File: src/rtl/cache_fill_fsm.sv
// cache_fill_fsm
// Miss handler for the direct-mapped cache. On a miss it fetches the whole
// block from main memory, one read per cycle. Each returned word goes to the
// data array, and {valid,tag} is written once the last word has landed.
// fsm_busy holds the requester stalled for the whole fill.
//
// Optional build: define CRITICAL_WORD_FIRST_EN to start issue and receive
// order at the missing word (miss_address[WORD_BITS:1]) and wrap around the
// block. In the default build the order is always 0..2^WORD_BITS-1. Tag
// timing, beat count and fsm_busy are the same in both builds.
//
// state | meaning
// IDLE  | waiting for a miss; accepts one on the next edge
// FILL  | issuing reads and writing returned words into the data array
// TAG   | one cycle: write {valid,tag}; always followed by IDLE

module cache_fill_fsm #(
  parameter int ADDR_WIDTH = 16,
  parameter int WORD_BITS  = 3
) (
  input  logic                  clk,
  input  logic                  rst,
  input  logic                  miss_detected,
  input  logic [ADDR_WIDTH-1:0] miss_address,
  input  logic                  memory_data_valid,
  output logic                  fsm_busy,
  output logic                  mem_read_en,
  output logic [ADDR_WIDTH-1:0] memory_address,
  output logic                  write_data_array,
  output logic [WORD_BITS-1:0]  word_num,
  output logic                  write_tag_array
);

  // Block base occupies the address bits above the word offset and byte bit.
  localparam int BASE_LSB = WORD_BITS + 1;

  typedef enum logic [1:0] {
    IDLE = 2'd0,
    FILL = 2'd1,
    TAG  = 2'd2
  } state_t;

  state_t                       state;
  state_t                       state_next;

  logic [ADDR_WIDTH-1:BASE_LSB] base_addr;
  logic [WORD_BITS-1:0]         order_start;
  logic [WORD_BITS-1:0]         issue_cnt;
  logic [WORD_BITS-1:0]         recv_cnt;
  logic [WORD_BITS-1:0]         issue_idx;
  logic [WORD_BITS-1:0]         recv_idx;
  logic                         issue_done;
  logic                         miss_accept;
  logic                         issue_fire;
  logic                         recv_fire;
  logic                         last_beat;

`ifdef CRITICAL_WORD_FIRST_EN
  logic [WORD_BITS-1:0] start_word;
  logic                 unused_addr_lsb;

  // Remember the critical word so both issue and receive order start there.
  always_ff @(posedge clk) begin
    if (rst) begin
      start_word <= '0;
    end else if (miss_accept) begin
      start_word <= miss_address[WORD_BITS:1];
    end
  end

  assign order_start     = start_word;
  assign unused_addr_lsb = miss_address[0];
`else
  logic unused_addr_lsb;

  assign order_start     = '0;
  assign unused_addr_lsb = ^miss_address[WORD_BITS:0];
`endif

  // Slot order is a rotation of the beat count; the add wraps within the block.
  assign issue_idx   = order_start + issue_cnt;
  assign recv_idx    = order_start + recv_cnt;

  assign miss_accept = (state == IDLE) && miss_detected;
  assign issue_fire  = (state == FILL) && !issue_done;
  assign recv_fire   = (state == FILL) && memory_data_valid;
  assign last_beat   = recv_fire && (&recv_cnt);

  // State register.
  always_ff @(posedge clk) begin
    if (rst) begin
      state <= IDLE;
    end else begin
      state <= state_next;
    end
  end

  // Latch the block base of the accepted miss; held for the whole fill.
  always_ff @(posedge clk) begin
    if (rst) begin
      base_addr <= '0;
    end else if (miss_accept) begin
      base_addr <= miss_address[ADDR_WIDTH-1:BASE_LSB];
    end
  end

  // Issue counter: one read per FILL cycle until the whole block is requested.
  always_ff @(posedge clk) begin
    if (rst) begin
      issue_cnt  <= '0;
      issue_done <= 1'b0;
    end else if (miss_accept) begin
      issue_cnt  <= '0;
      issue_done <= 1'b0;
    end else if (issue_fire) begin
      issue_cnt <= issue_cnt + 1'b1;
      if (&issue_cnt) begin
        issue_done <= 1'b1;
      end
    end
  end

  // Receive counter: advances only on beats accepted while in FILL.
  always_ff @(posedge clk) begin
    if (rst) begin
      recv_cnt <= '0;
    end else if (miss_accept) begin
      recv_cnt <= '0;
    end else if (recv_fire) begin
      recv_cnt <= recv_cnt + 1'b1;
    end
  end

  // Next-state and output decode; outputs follow state and the valid strobe.
  always_comb begin
    state_next       = state;
    fsm_busy         = 1'b0;
    mem_read_en      = 1'b0;
    memory_address   = {base_addr, issue_idx, 1'b0};
    write_data_array = 1'b0;
    word_num         = recv_idx;
    write_tag_array  = 1'b0;

    case (state)
      IDLE: begin
        if (miss_detected) begin
          state_next = FILL;
        end
      end

      FILL: begin
        fsm_busy         = 1'b1;
        mem_read_en      = issue_fire;
        write_data_array = recv_fire;
        if (last_beat) begin
          state_next = TAG;
        end
      end

      TAG: begin
        // Back to IDLE unconditionally, so the cache re-checks hit/miss
        // before any further miss is accepted.
        fsm_busy        = 1'b1;
        write_tag_array = 1'b1;
        state_next      = IDLE;
      end

      default: begin
        state_next = IDLE;
      end
    endcase
  end

endmodule
File: config.mk
export PLATFORM = asap7
export DESIGN_NAME = cache_fill_fsm
export DESIGN_NICKNAME = d
export VERILOG_FILES = /design/src/rtl/cache_fill_fsm.sv
export SDC_FILE = /design/constraint.sdc
export NUM_CORES = 1
export LEC_CHECK = 0
export ABC_AREA = 1
export BUFFER_PORTS_ARGS = -buffer_cell BUFx2_ASAP7_75t_R
export CELL_PAD_IN_SITES_DETAIL_PLACEMENT = 0
export CELL_PAD_IN_SITES_GLOBAL_PLACEMENT = 1
export CORE_MARGIN = 1.2
export CORE_UTILIZATION = 35
export CORNER = BC
export DETAILED_ROUTE_END_ITERATION = 10
export MAX_ROUTING_LAYER = M5
export PLACE_DENSITY_LB_ADDON = 0.2
export SLEW_MARGIN = 15
export SYNTH_ARGS = -nofsm -noshare
export SYNTH_HDL_FRONTEND = slang
export SYNTH_SLANG_ARGS = --single-unit
File: constraint.sdc
# times in ps, capacitances in fF
create_clock -name clk -period 133 [get_ports clk]
set_input_delay 13.3 -clock clk [delete_from_list [all_inputs] [get_ports clk]]
set_output_delay 13.3 -clock clk [all_outputs]
set_load 5 [all_outputs]
==> results of run 1 <==
[report_power, final]
part	internal, W	switching [W]	total [W]	leakage, nW
clock	0.0000404	0.0000735	0.000114	0.174
combinational	0.0000722	0.0000987	0.000171	13.4
sequential	0.000250	0.00000446	0.000255	3.43
total	0.000363	0.000177	0.000539	17.0
[logic make-up (layout without fill, tap and decap cells)]
| family | after synthesis | after routing | synth area share [%] |
|---|---|---|---|
| AO/OA/AOI/OAI | 21 | 21 | 15.7 |
| XOR/XNOR | 4 | 4 | 3.96 |
| buffers and inverters | 33 | 107 | 13.0 |
| flip-flops | 21 | 21 | 37.8 |
| other | 1 | 1 | 0.270 |
| AND/OR/NAND/NOR | 48 | 48 | 29.3 |
[worst register-to-register path, stage by stage (launching register included)]
cell and delay, ps:
DFFHQNx1 46, BUFx3 19, BUFx3 13, AND3x4 27, BUFx6f 19, INVx8 9, NAND2x2 9, AOI21x1 8
[metrics by stage]
step	std cells	hold slack, ps
6_report	250	1.30
2_1_floorplan	128	18.2
5_1_grt	250	0.294
4_1_cts	245	0.763
3_5_place_dp	215	31.3
3_3_place_gp	215	31.4
[worst max path at each step]
stage / from / to / slack [ps]
final: state[1] / fsm_busy / -30
after detailed placement: state[1] / mem_read_en / -2
after CTS: state[1] / fsm_busy / -33
after global routing: state[1] / fsm_busy / -36
after global placement: state[1] / mem_read_en / -0.3
after floorplan: state[1] / base_addr[10] / 1
[synthesized netlist by cell type (all sizes together)]
master  number
AND2         1
AND3         1
AND4         1
AO21         1
AO31         1
AOI21       19
BUF          5
DFFHQN      21
INV         28
NAND2       39
NOR2         5
OR2          1
TIELO        1
XOR2         4
[flip-flops by register name (all words and copies together), names as in the netlist]
signal,cells
base_addr,12
state,2
issue_done,1
issue_cnt,3
recv_cnt,3
[routing by layer]
metal	wire length (um)	global-route usage, %	vias to the layer above	share of wire [%]
M3	165	9.79	46	52
M1	-	-	521	-
M6	0	-	0	0
M2	115	9.98	612	36
M7	0	-	-	0
M4	21	1.70	27	6.6
M5	18	2.65	0	5.6
[cells in the final DEF, fill, tap and decap left out, drive strengths merged]
cell type  instances
AND2               1
AND3               1
AND4               1
AO21               1
AO31               1
AOI21             19
BUF               78
DFFHQN            21
INV               29
NAND2             39
NOR2               5
OR2                1
TIELO              1
XOR2               4
[repair_timing]
action                     in CTS  in global routing
hold buffers                   13                  2
setup endpoints to repair      10                 26
gates resized for setup        19                 18
hold endpoints to repair       13                  2
gates cloned                    1                  0
setup buffers                  15                  3
pin swaps                       9                 15
[area by class of cell]
cell class                      instances  share of cell area (%)
Timing Repair Buffer                   74                    25.8
Tap cell                               48                    5.71
Multi-Input combinational cell         73                    35.2
Clock buffer                            4                    1.19
Sequential cell                        21                    25.0
Tie cell                                1                   0.179
Inverter                               28                    6.31
Timing Repair inverter                  1                   0.595
==> metrics.md, run 1 <==
| Metric | Value |
|---|---|
| Core Box Area | 43.7 sq um |
| Share of post-route cells with drive strength above 1 | 55.9% |
| Cell taking the most area after synthesis | DFFHQNx1 |
| First-pass GRT wire length | 545 um |
| Via count | 1206 |
| Syn Area/Cell | 0.126 sq um |
| Hold Path End | base_addr[9] |
| Register area | 6.12 sq um |
| PortBufs | 37 |
| WL final | 320 um |
| Top post-synthesis cells by area | DFFHQNx1 38%, NAND2x1 18%, AOI21x1 14%, INVx1 5.9%, NAND2x2 5.4% |
| Num rows | 24 |
| Worst-path fanout max | 2 |
| Hold Crit Depth | 4 |
| Total power | 0.000539 W |
| Period utilisation layout | 122% |
| Outcome | complete, but fails checks |
| Number of stages on the worst setup path | 5 |
| Chip height | 9.20 um |
| Register-to-register setup slack | -25 ps |
| CP bufs+invs | 3 |
| Max_cap viols | 0 |
| YS warnings | 1 |
| Seq/Total Area, Yosys | 37.8% |
| Synth cell types | 21 |
| Multi-input combinational cell area | 8.62 sq um |
| CTS Sinks | 21 |
| FF-to-FF Start | state[1] |
| Worst EP arrival | 150 ps |
| CP Cell Sequence | BUFx3 > BUFx6f > NOR2x2 > OR2x2 > BUFx6f |
| Max clock buf depth | 2 |
| Critical Path Most Common Cell | BUFx6f |
| Max_slew headroom | 86.9% |
| GPL Wtd Cong | 0.556 |
| CTS tree | built |
| Final Critical Period | 163 ps |
| Starting density of the core | 37.0% |
| FMAX | 6.14 GHz |
| Clock skew | 2.62 ps |
| Sum Neg Setup Slack | -470 ps |
| Pre-CTS WS | -1.95 ps |
| Power density cells | 22000 nW/um^2 |
| Number of I/O pins | 43 |
| Worst hold start | miss_address[9] |
| Area delta synth->final | 51.3% |
| Post-detail-place hpwl | 248 um |
| H-tree Lvls | 1 |
| Worst Setup End Kind | output pin |
| Post-synthesis cell area | 16.2 sq um |
| GRT Residual Overflow | 0 |
| CTS Buf Count | 3 |
| Slew Limit Fails | 0 |
| WS Path Type | flop to output pin |
| Slew @ Worst Pin | 42.0 ps |
| Cell area after layout | 24.5 sq um |
| Delay-heaviest family, CP | flip-flops |
| Reg2Reg Capture Point | base_addr[6] |
| Failing checks | setup timing |
| Largest net degree at the start of global routing | 14 |
| Setup ws final | -29.9 ps |
| Slowest stage delay, CP | 47 ps |
| Layout net count | 223 |
| Die outline area | 84.6 sq um |
| Layout fillers | 260 |
| Hold Vio Cnt, Final | 0 |
| Cell Area, Placed | 20.3 sq um |
| RSZ-0062 raised after global routing | yes |
| Mapped Nets | 148 |
| Cell count after synthesis | 128 |
| Worst min-delay path class | primary input to flop |
| Critical Path RT | 120 ps |
| Root Buffer | BUFx2 |
| # DRC | 0 |
| Diodes inserted | 0 |
| Worst r2r path cells | 7 |
| Final-report setup violation count | 24 |
| WL/cell | 1.28 um |
| Flops & latches, synth | 21 |
| Crit path max-delay cell type | DFFHQNx1 |
| Initial DRC Count | 0 |
| Width of the die | 9.20 um |
| Vias per cell | 4.82 |
| Static leakage | 17.0 nW |
| Fin util | 56.0% |
| Number of global-route vias before repair | 1215 |
| Clk pin slew, worst setup/hold paths | 27 ps |
| Setup crit start kind | flop |
| Post-route ant nets | 0 |
| Worst IR Drop VDD | 4.31 mV |
| Total GRT Usage | 6.43% |
| First-pass iteration count of the detailed router | 1 |
| Post-synth top area share | 37.8% |
| Clock Latency Late Sink | 34 ps |
(Power assumes the default switching activity.)
==> run 2, diff against run 1 <==
--- a/config.mk
+++ b/config.mk
@@ -12,9 +12,11 @@
 export CORE_MARGIN = 1.2
 export CORE_UTILIZATION = 35
 export CORNER = BC
+export CTS_CLUSTER_SIZE = 40
 export DETAILED_ROUTE_END_ITERATION = 10
 export MAX_ROUTING_LAYER = M5
 export PLACE_DENSITY_LB_ADDON = 0.2
+export SKIP_CTS_REPAIR_TIMING = 1
 export SLEW_MARGIN = 15
 export SYNTH_ARGS = -nofsm -noshare
 export SYNTH_HDL_FRONTEND = slang
==> metrics.md, run 2 (synthesis gave the netlist of run 1 again) <==
| Metric | Value |
|---|---|
| Outcome | complete, but fails checks |
| Failing checks | setup timing |
| Max clock buf depth | 2 |
| WS Path Type | flop to output pin |
| Number of global-route vias before repair | 1100 |
| WL final | 331 um |
| Number of I/O pins | 43 |
| Max FFs per register | 12 |
| Diodes inserted | 0 |
| Pre-CTS WS | -1.95 ps |
| WL M4 | 21 um |
| Area delta synth->final | 53.7% |
| Final-report setup violation count | 24 |
| WL/cell | 1.29 um |
| Initial DRC Count | 0 |
| Regs by FF count | base_addr: 12 flops, issue_cnt: 3 flops, recv_cnt: 3 flops |
| Static leakage | 17.3 nW |
| RSZ-0062 raised after global routing | yes |
| Hold Vio Cnt, Final | 0 |
| Sum Neg Setup Slack | -393 ps |
| Fin util | 56.9% |
| Largest net degree at the start of global routing | 14 |
| CTS Sinks | 21 |
| Root Buffer | BUFx2 |
| Worst Setup End Kind | output pin |
| Max_slew headroom | 87.1% |
| Max_cap viols | 0 |
| Power density cells | 22000 nW/um^2 |
| Top sig layer | M5 |
| First-pass GRT wire length | 493 um |
| Part of the power in combinational logic | 32.6% |
| Slew @ Worst Pin | 41.3 ps |
| Clock skew | 2.48 ps |
| Layout net count | 230 |
| Commonest non-fill, non-tap cell in the layout | BUFx2 |
| Register area | 6.12 sq um |
| Total GRT Usage | 5.87% |
| FMAX | 6.08 GHz |
| Sw frac | 32.3% |
| Multi-input combinational cell area | 8.44 sq um |
| CTS Buf Count | 3 |
| Setup crit start kind | flop |
| Clock Power Share | 20.9% |
| Clock Latency Late Sink | 35 ps |
| # DRC | 0 |
| Period utilisation layout | 124% |
| Worst EP arrival | 151 ps |
| Slew Limit Fails | 0 |
| Critical Path RT | 120 ps |
| Starting density of the core | 37.0% |
| Worst-path fanout max | 5 |
| Setup ws final | -31.5 ps |
| Post-route ant nets | 0 |
| Largest register by flop count | base_addr |
| Vias per cell | 4.84 |
| First-pass iteration count of the detailed router | 1 |
| GRT Residual Overflow | 0 |
| Core Box Area | 43.7 sq um |
| Most frequent cells in the layout | 50 x BUFx2, 30 x BUFx3, 25 x NAND2x1 |
| Via count | 1245 |
| Worst min-delay path class | primary input to flop |
| Worst IR Drop VDD | 4.38 mV |
| Share of post-route cells with drive strength above 1 | 56.9% |
| Share of power burned in registers | 46.5% |
| Num rows | 24 |
| Net Sw Power | 0.000177 W |
| Post-detail-place hpwl | 248 um |
| H-tree Lvls | 1 |
| M2 Wirelength | 120 um |
| PortBufs | 37 |
| CTS tree | built |
| Layout fillers | 261 |
| Clk pin slew, worst setup/hold paths | 27 ps |
| M3 Routed Length | 167 um |
| Internal | 0.000370 W |
| GPL Wtd Cong | 0.556 |
| Final Critical Period | 165 ps |
| Die outline area | 84.6 sq um |
| Width of the die | 9.20 um |
| Chip height | 9.20 um |
==> run 2: metrics by stage <==
stage / instance area [sq um] / total power [W] / cells / hold WS [ps]
6_report: 24.9 / 0.000547 / 257 / 0.817
5_1_grt: 24.9 / 0.000566 / 257 / -0.135
4_1_cts: 20.6 / 0.000503 / 219 / -9.14
3_5_place_dp: 20.3 / 0.000393 / 215 / 31.3
3_3_place_gp: 20.3 / 0.000391 / 215 / 31.4
2_1_floorplan: 16.2 / 0.000363 / 128 / 18.2
==> run 2: power groups by stage <==
stage / registers [W] / logic [W] / clock network [W]
after global placement: 0.000264 / 0.000127 / 0
final: 0.000254 / 0.000178 / 0.000115
after CTS: 0.000255 / 0.000129 / 0.000119
after detailed placement: 0.000264 / 0.000128 / 0
after global routing: 0.000255 / 0.000186 / 0.000125
after floorplan: 0.000265 / 0.0000981 / 0
==> run 2: worst max-delay path, stage by stage, from the launching register on <==
cell	delay, ps
DFFHQNx1	49
INVx3	10
NOR2x2	14
NAND2x2	19
INVx5	9
BUFx6f	15
==> run 2: area by class of cell <==
type,count,share of cell area (%)
multi-input cells,73,33.9
repair buffers,82,28.0
flip-flops and latches,21,24.6
inverters,28,6.45
well taps,48,5.63
clock buffers,4,1.17
tie cells,1,0.176
==> run 2: routing by layer <==
layer / global-route usage, % / up-vias
M7: - / -
M6: - / 0
M5: 3.24 / 0
M4: 1.84 / 27
M3: 8.31 / 46
M2: 8.89 / 637
M1: - / 535
==> run 2: final timing paths <==
| path | startpoint | to | slack [ps] | cells after the start |
|---|---|---|---|---|
| min reg2reg | base_addr[4] | base_addr[4] | 49 | 3 |
| min | miss_address[9] | base_addr[9] | 0.8 | 4 |
| max | state[1] | mem_read_en | -32 | 5 |
| max reg2reg | state[0] | base_addr[13] | -19 | 6 |
==> run 3, diff against run 2 <==
--- a/config.mk
+++ b/config.mk
@@ -15,7 +15,7 @@
 export CTS_CLUSTER_SIZE = 40
 export DETAILED_ROUTE_END_ITERATION = 10
 export MAX_ROUTING_LAYER = M5
-export PLACE_DENSITY_LB_ADDON = 0.2
+export PLACE_DENSITY = 0.74
 export SKIP_CTS_REPAIR_TIMING = 1
 export SLEW_MARGIN = 15
 export SYNTH_ARGS = -nofsm -noshare
==> metrics.md, run 3 (synthesis gave the netlist of run 1 again) <==
| Metric | Value |
|---|---|
| Part of the power in combinational logic | 30.5% |
| Worst EP arrival | 156 ps |
| Worst min-delay path class | primary input to flop |
| WS Path Type | flop to output pin |
| Largest register by flop count | base_addr |
| Die outline area | 84.6 sq um |
| Sum Neg Setup Slack | -302 ps |
| Max_slew headroom | 89.6% |
| Setup ws final | -35.8 ps |
| # DRC | 0 |
| Commonest non-fill, non-tap cell in the layout | BUFx2 |
| Via count | 1219 |
| Setup crit start kind | flop |
| Total GRT Usage | 5.71% |
| Core Box Area | 43.7 sq um |
| Area delta synth->final | 56.3% |
| Layout net count | 230 |
| Starting density of the core | 37.0% |
| Regs by FF count | base_addr: 12 flops, issue_cnt: 3 flops, recv_cnt: 3 flops |
| CTS tree | built |
| Power density cells | 23400 nW/um^2 |
| Worst-path fanout max | 5 |
| Period utilisation layout | 127% |
| Number of I/O pins | 43 |
| GPL Wtd Cong | 0.588 |
| Outcome | complete, but fails checks |
| Number of global-route vias before repair | 1132 |
| Final-report setup violation count | 23 |
| Static leakage | 17.8 nW |
| Largest net degree at the start of global routing | 14 |
| Vias per cell | 4.74 |
| Layout fillers | 241 |
| RSZ-0062 raised after global routing | yes |
| First-pass iteration count of the detailed router | 3 |
| Clock Latency Late Sink | 35 ps |
| Cell area after layout | 25.3 sq um |
| Diodes inserted | 0 |
| Clock skew | 2.79 ps |
| H-tree Lvls | 1 |
| Final Critical Period | 169 ps |
| GRT Residual Overflow | 0 |
| Worst IR Drop VDD | 4.66 mV |
| Max_cap viols | 0 |
| Clk pin slew, worst setup/hold paths | 28 ps |
| CTS Sinks | 21 |
| WL/cell | 1.25 um |
| Failing checks | setup timing |
| Width of the die | 9.20 um |
| Root Buffer | BUFx2 |
| FMAX | 5.92 GHz |
| CTS Buf Count | 3 |
| Clock Power Share | 26.6% |
| Sw frac | 30.4% |
| Share of post-route cells with drive strength above 1 | 56.9% |
| Hold Vio Cnt, Final | 0 |
| Chip height | 9.20 um |
| Worst Setup End Kind | output pin |
| Slew Limit Fails | 0 |
| WL final | 320 um |
| Num rows | 24 |
| Net Sw Power | 0.000180 W |
| Internal | 0.000413 W |
| Cell Area, Placed | 20.4 sq um |
| Share of power burned in registers | 42.9% |
| Most frequent cells in the layout | 45 x BUFx2, 30 x BUFx3, 26 x NAND2x1 |
| Post-route ant nets | 0 |
| Slew @ Worst Pin | 33.2 ps |
| Max FFs per register | 12 |
| Max clock buf depth | 2 |
| Initial DRC Count | 7 |
| First-pass GRT wire length | 492 um |
| Post-detail-place hpwl | 229 um |
| Critical Path RT | 120 ps |
| PortBufs | 37 |
[run 3: per-stage QoR]
stage	instances	util (%)	worst slack [ps]	hold WS [ps]	power (W)
after floorplan	128	-	1.46	18.2	0.000363
after global placement	216	46.7	-0.405	30.9	0.000394
after detailed placement	216	46.7	-2.94	30.9	0.000394
after CTS	220	47.7	-46.3	-10.1	0.000547
after global routing	257	57.8	-41.9	0.956	0.000611
final	257	57.8	-35.8	1.35	0.000593
[run 3: worst paths after layout]
path                    from                to  slack [ps]  cells past startpoint
max                 state[1]  write_data_array         -36                      5
min          miss_address[9]      base_addr[9]           1                      4
max reg2reg         state[0]     base_addr[13]         -14                      6
min reg2reg     base_addr[5]      base_addr[5]          48                      3
[run 3: final cells by class]
cell class | instances | area, sq um | area share (%)
repair buffers | 81 | 7.12 | 28.1
tie cells | 1 | 0.0437 | 0.173
inverters | 28 | 1.60 | 6.34
repair inverters | 1 | 0.117 | 0.461
clock buffers | 4 | 0.452 | 1.79
well taps | 48 | 1.40 | 5.53
multi-input cells | 73 | 8.44 | 33.4
flip-flops and latches | 21 | 6.12 | 24.2
[run 3: routing by layer]
metal,GRT usage [%],wire length [um],vias up
M7,-,0,-
M6,-,0,0
M5,1.87,14,0
M4,1.98,22,19
M3,7.98,149,54
M2,9.67,132,611
M1,-,-,535
[run 3: critical path, cell delays in order (launching register included)]
cell,delay [ps]
DFFHQNx1,49
INVx3,10
NOR2x2,14
NAND2x2,20
INVx5,9
BUFx6f,15
[run 3: power by group through the flow]
stage	combinational, W	clock, W	sequential, W
CTS	0.000131	0.000162	0.000255
global route	0.000188	0.000168	0.000255
finish	0.000181	0.000158	0.000255
floorplan	0.0000981	0	0.000265
detailed placement	0.000130	0	0.000264
global placement	0.000129	0	0.000264
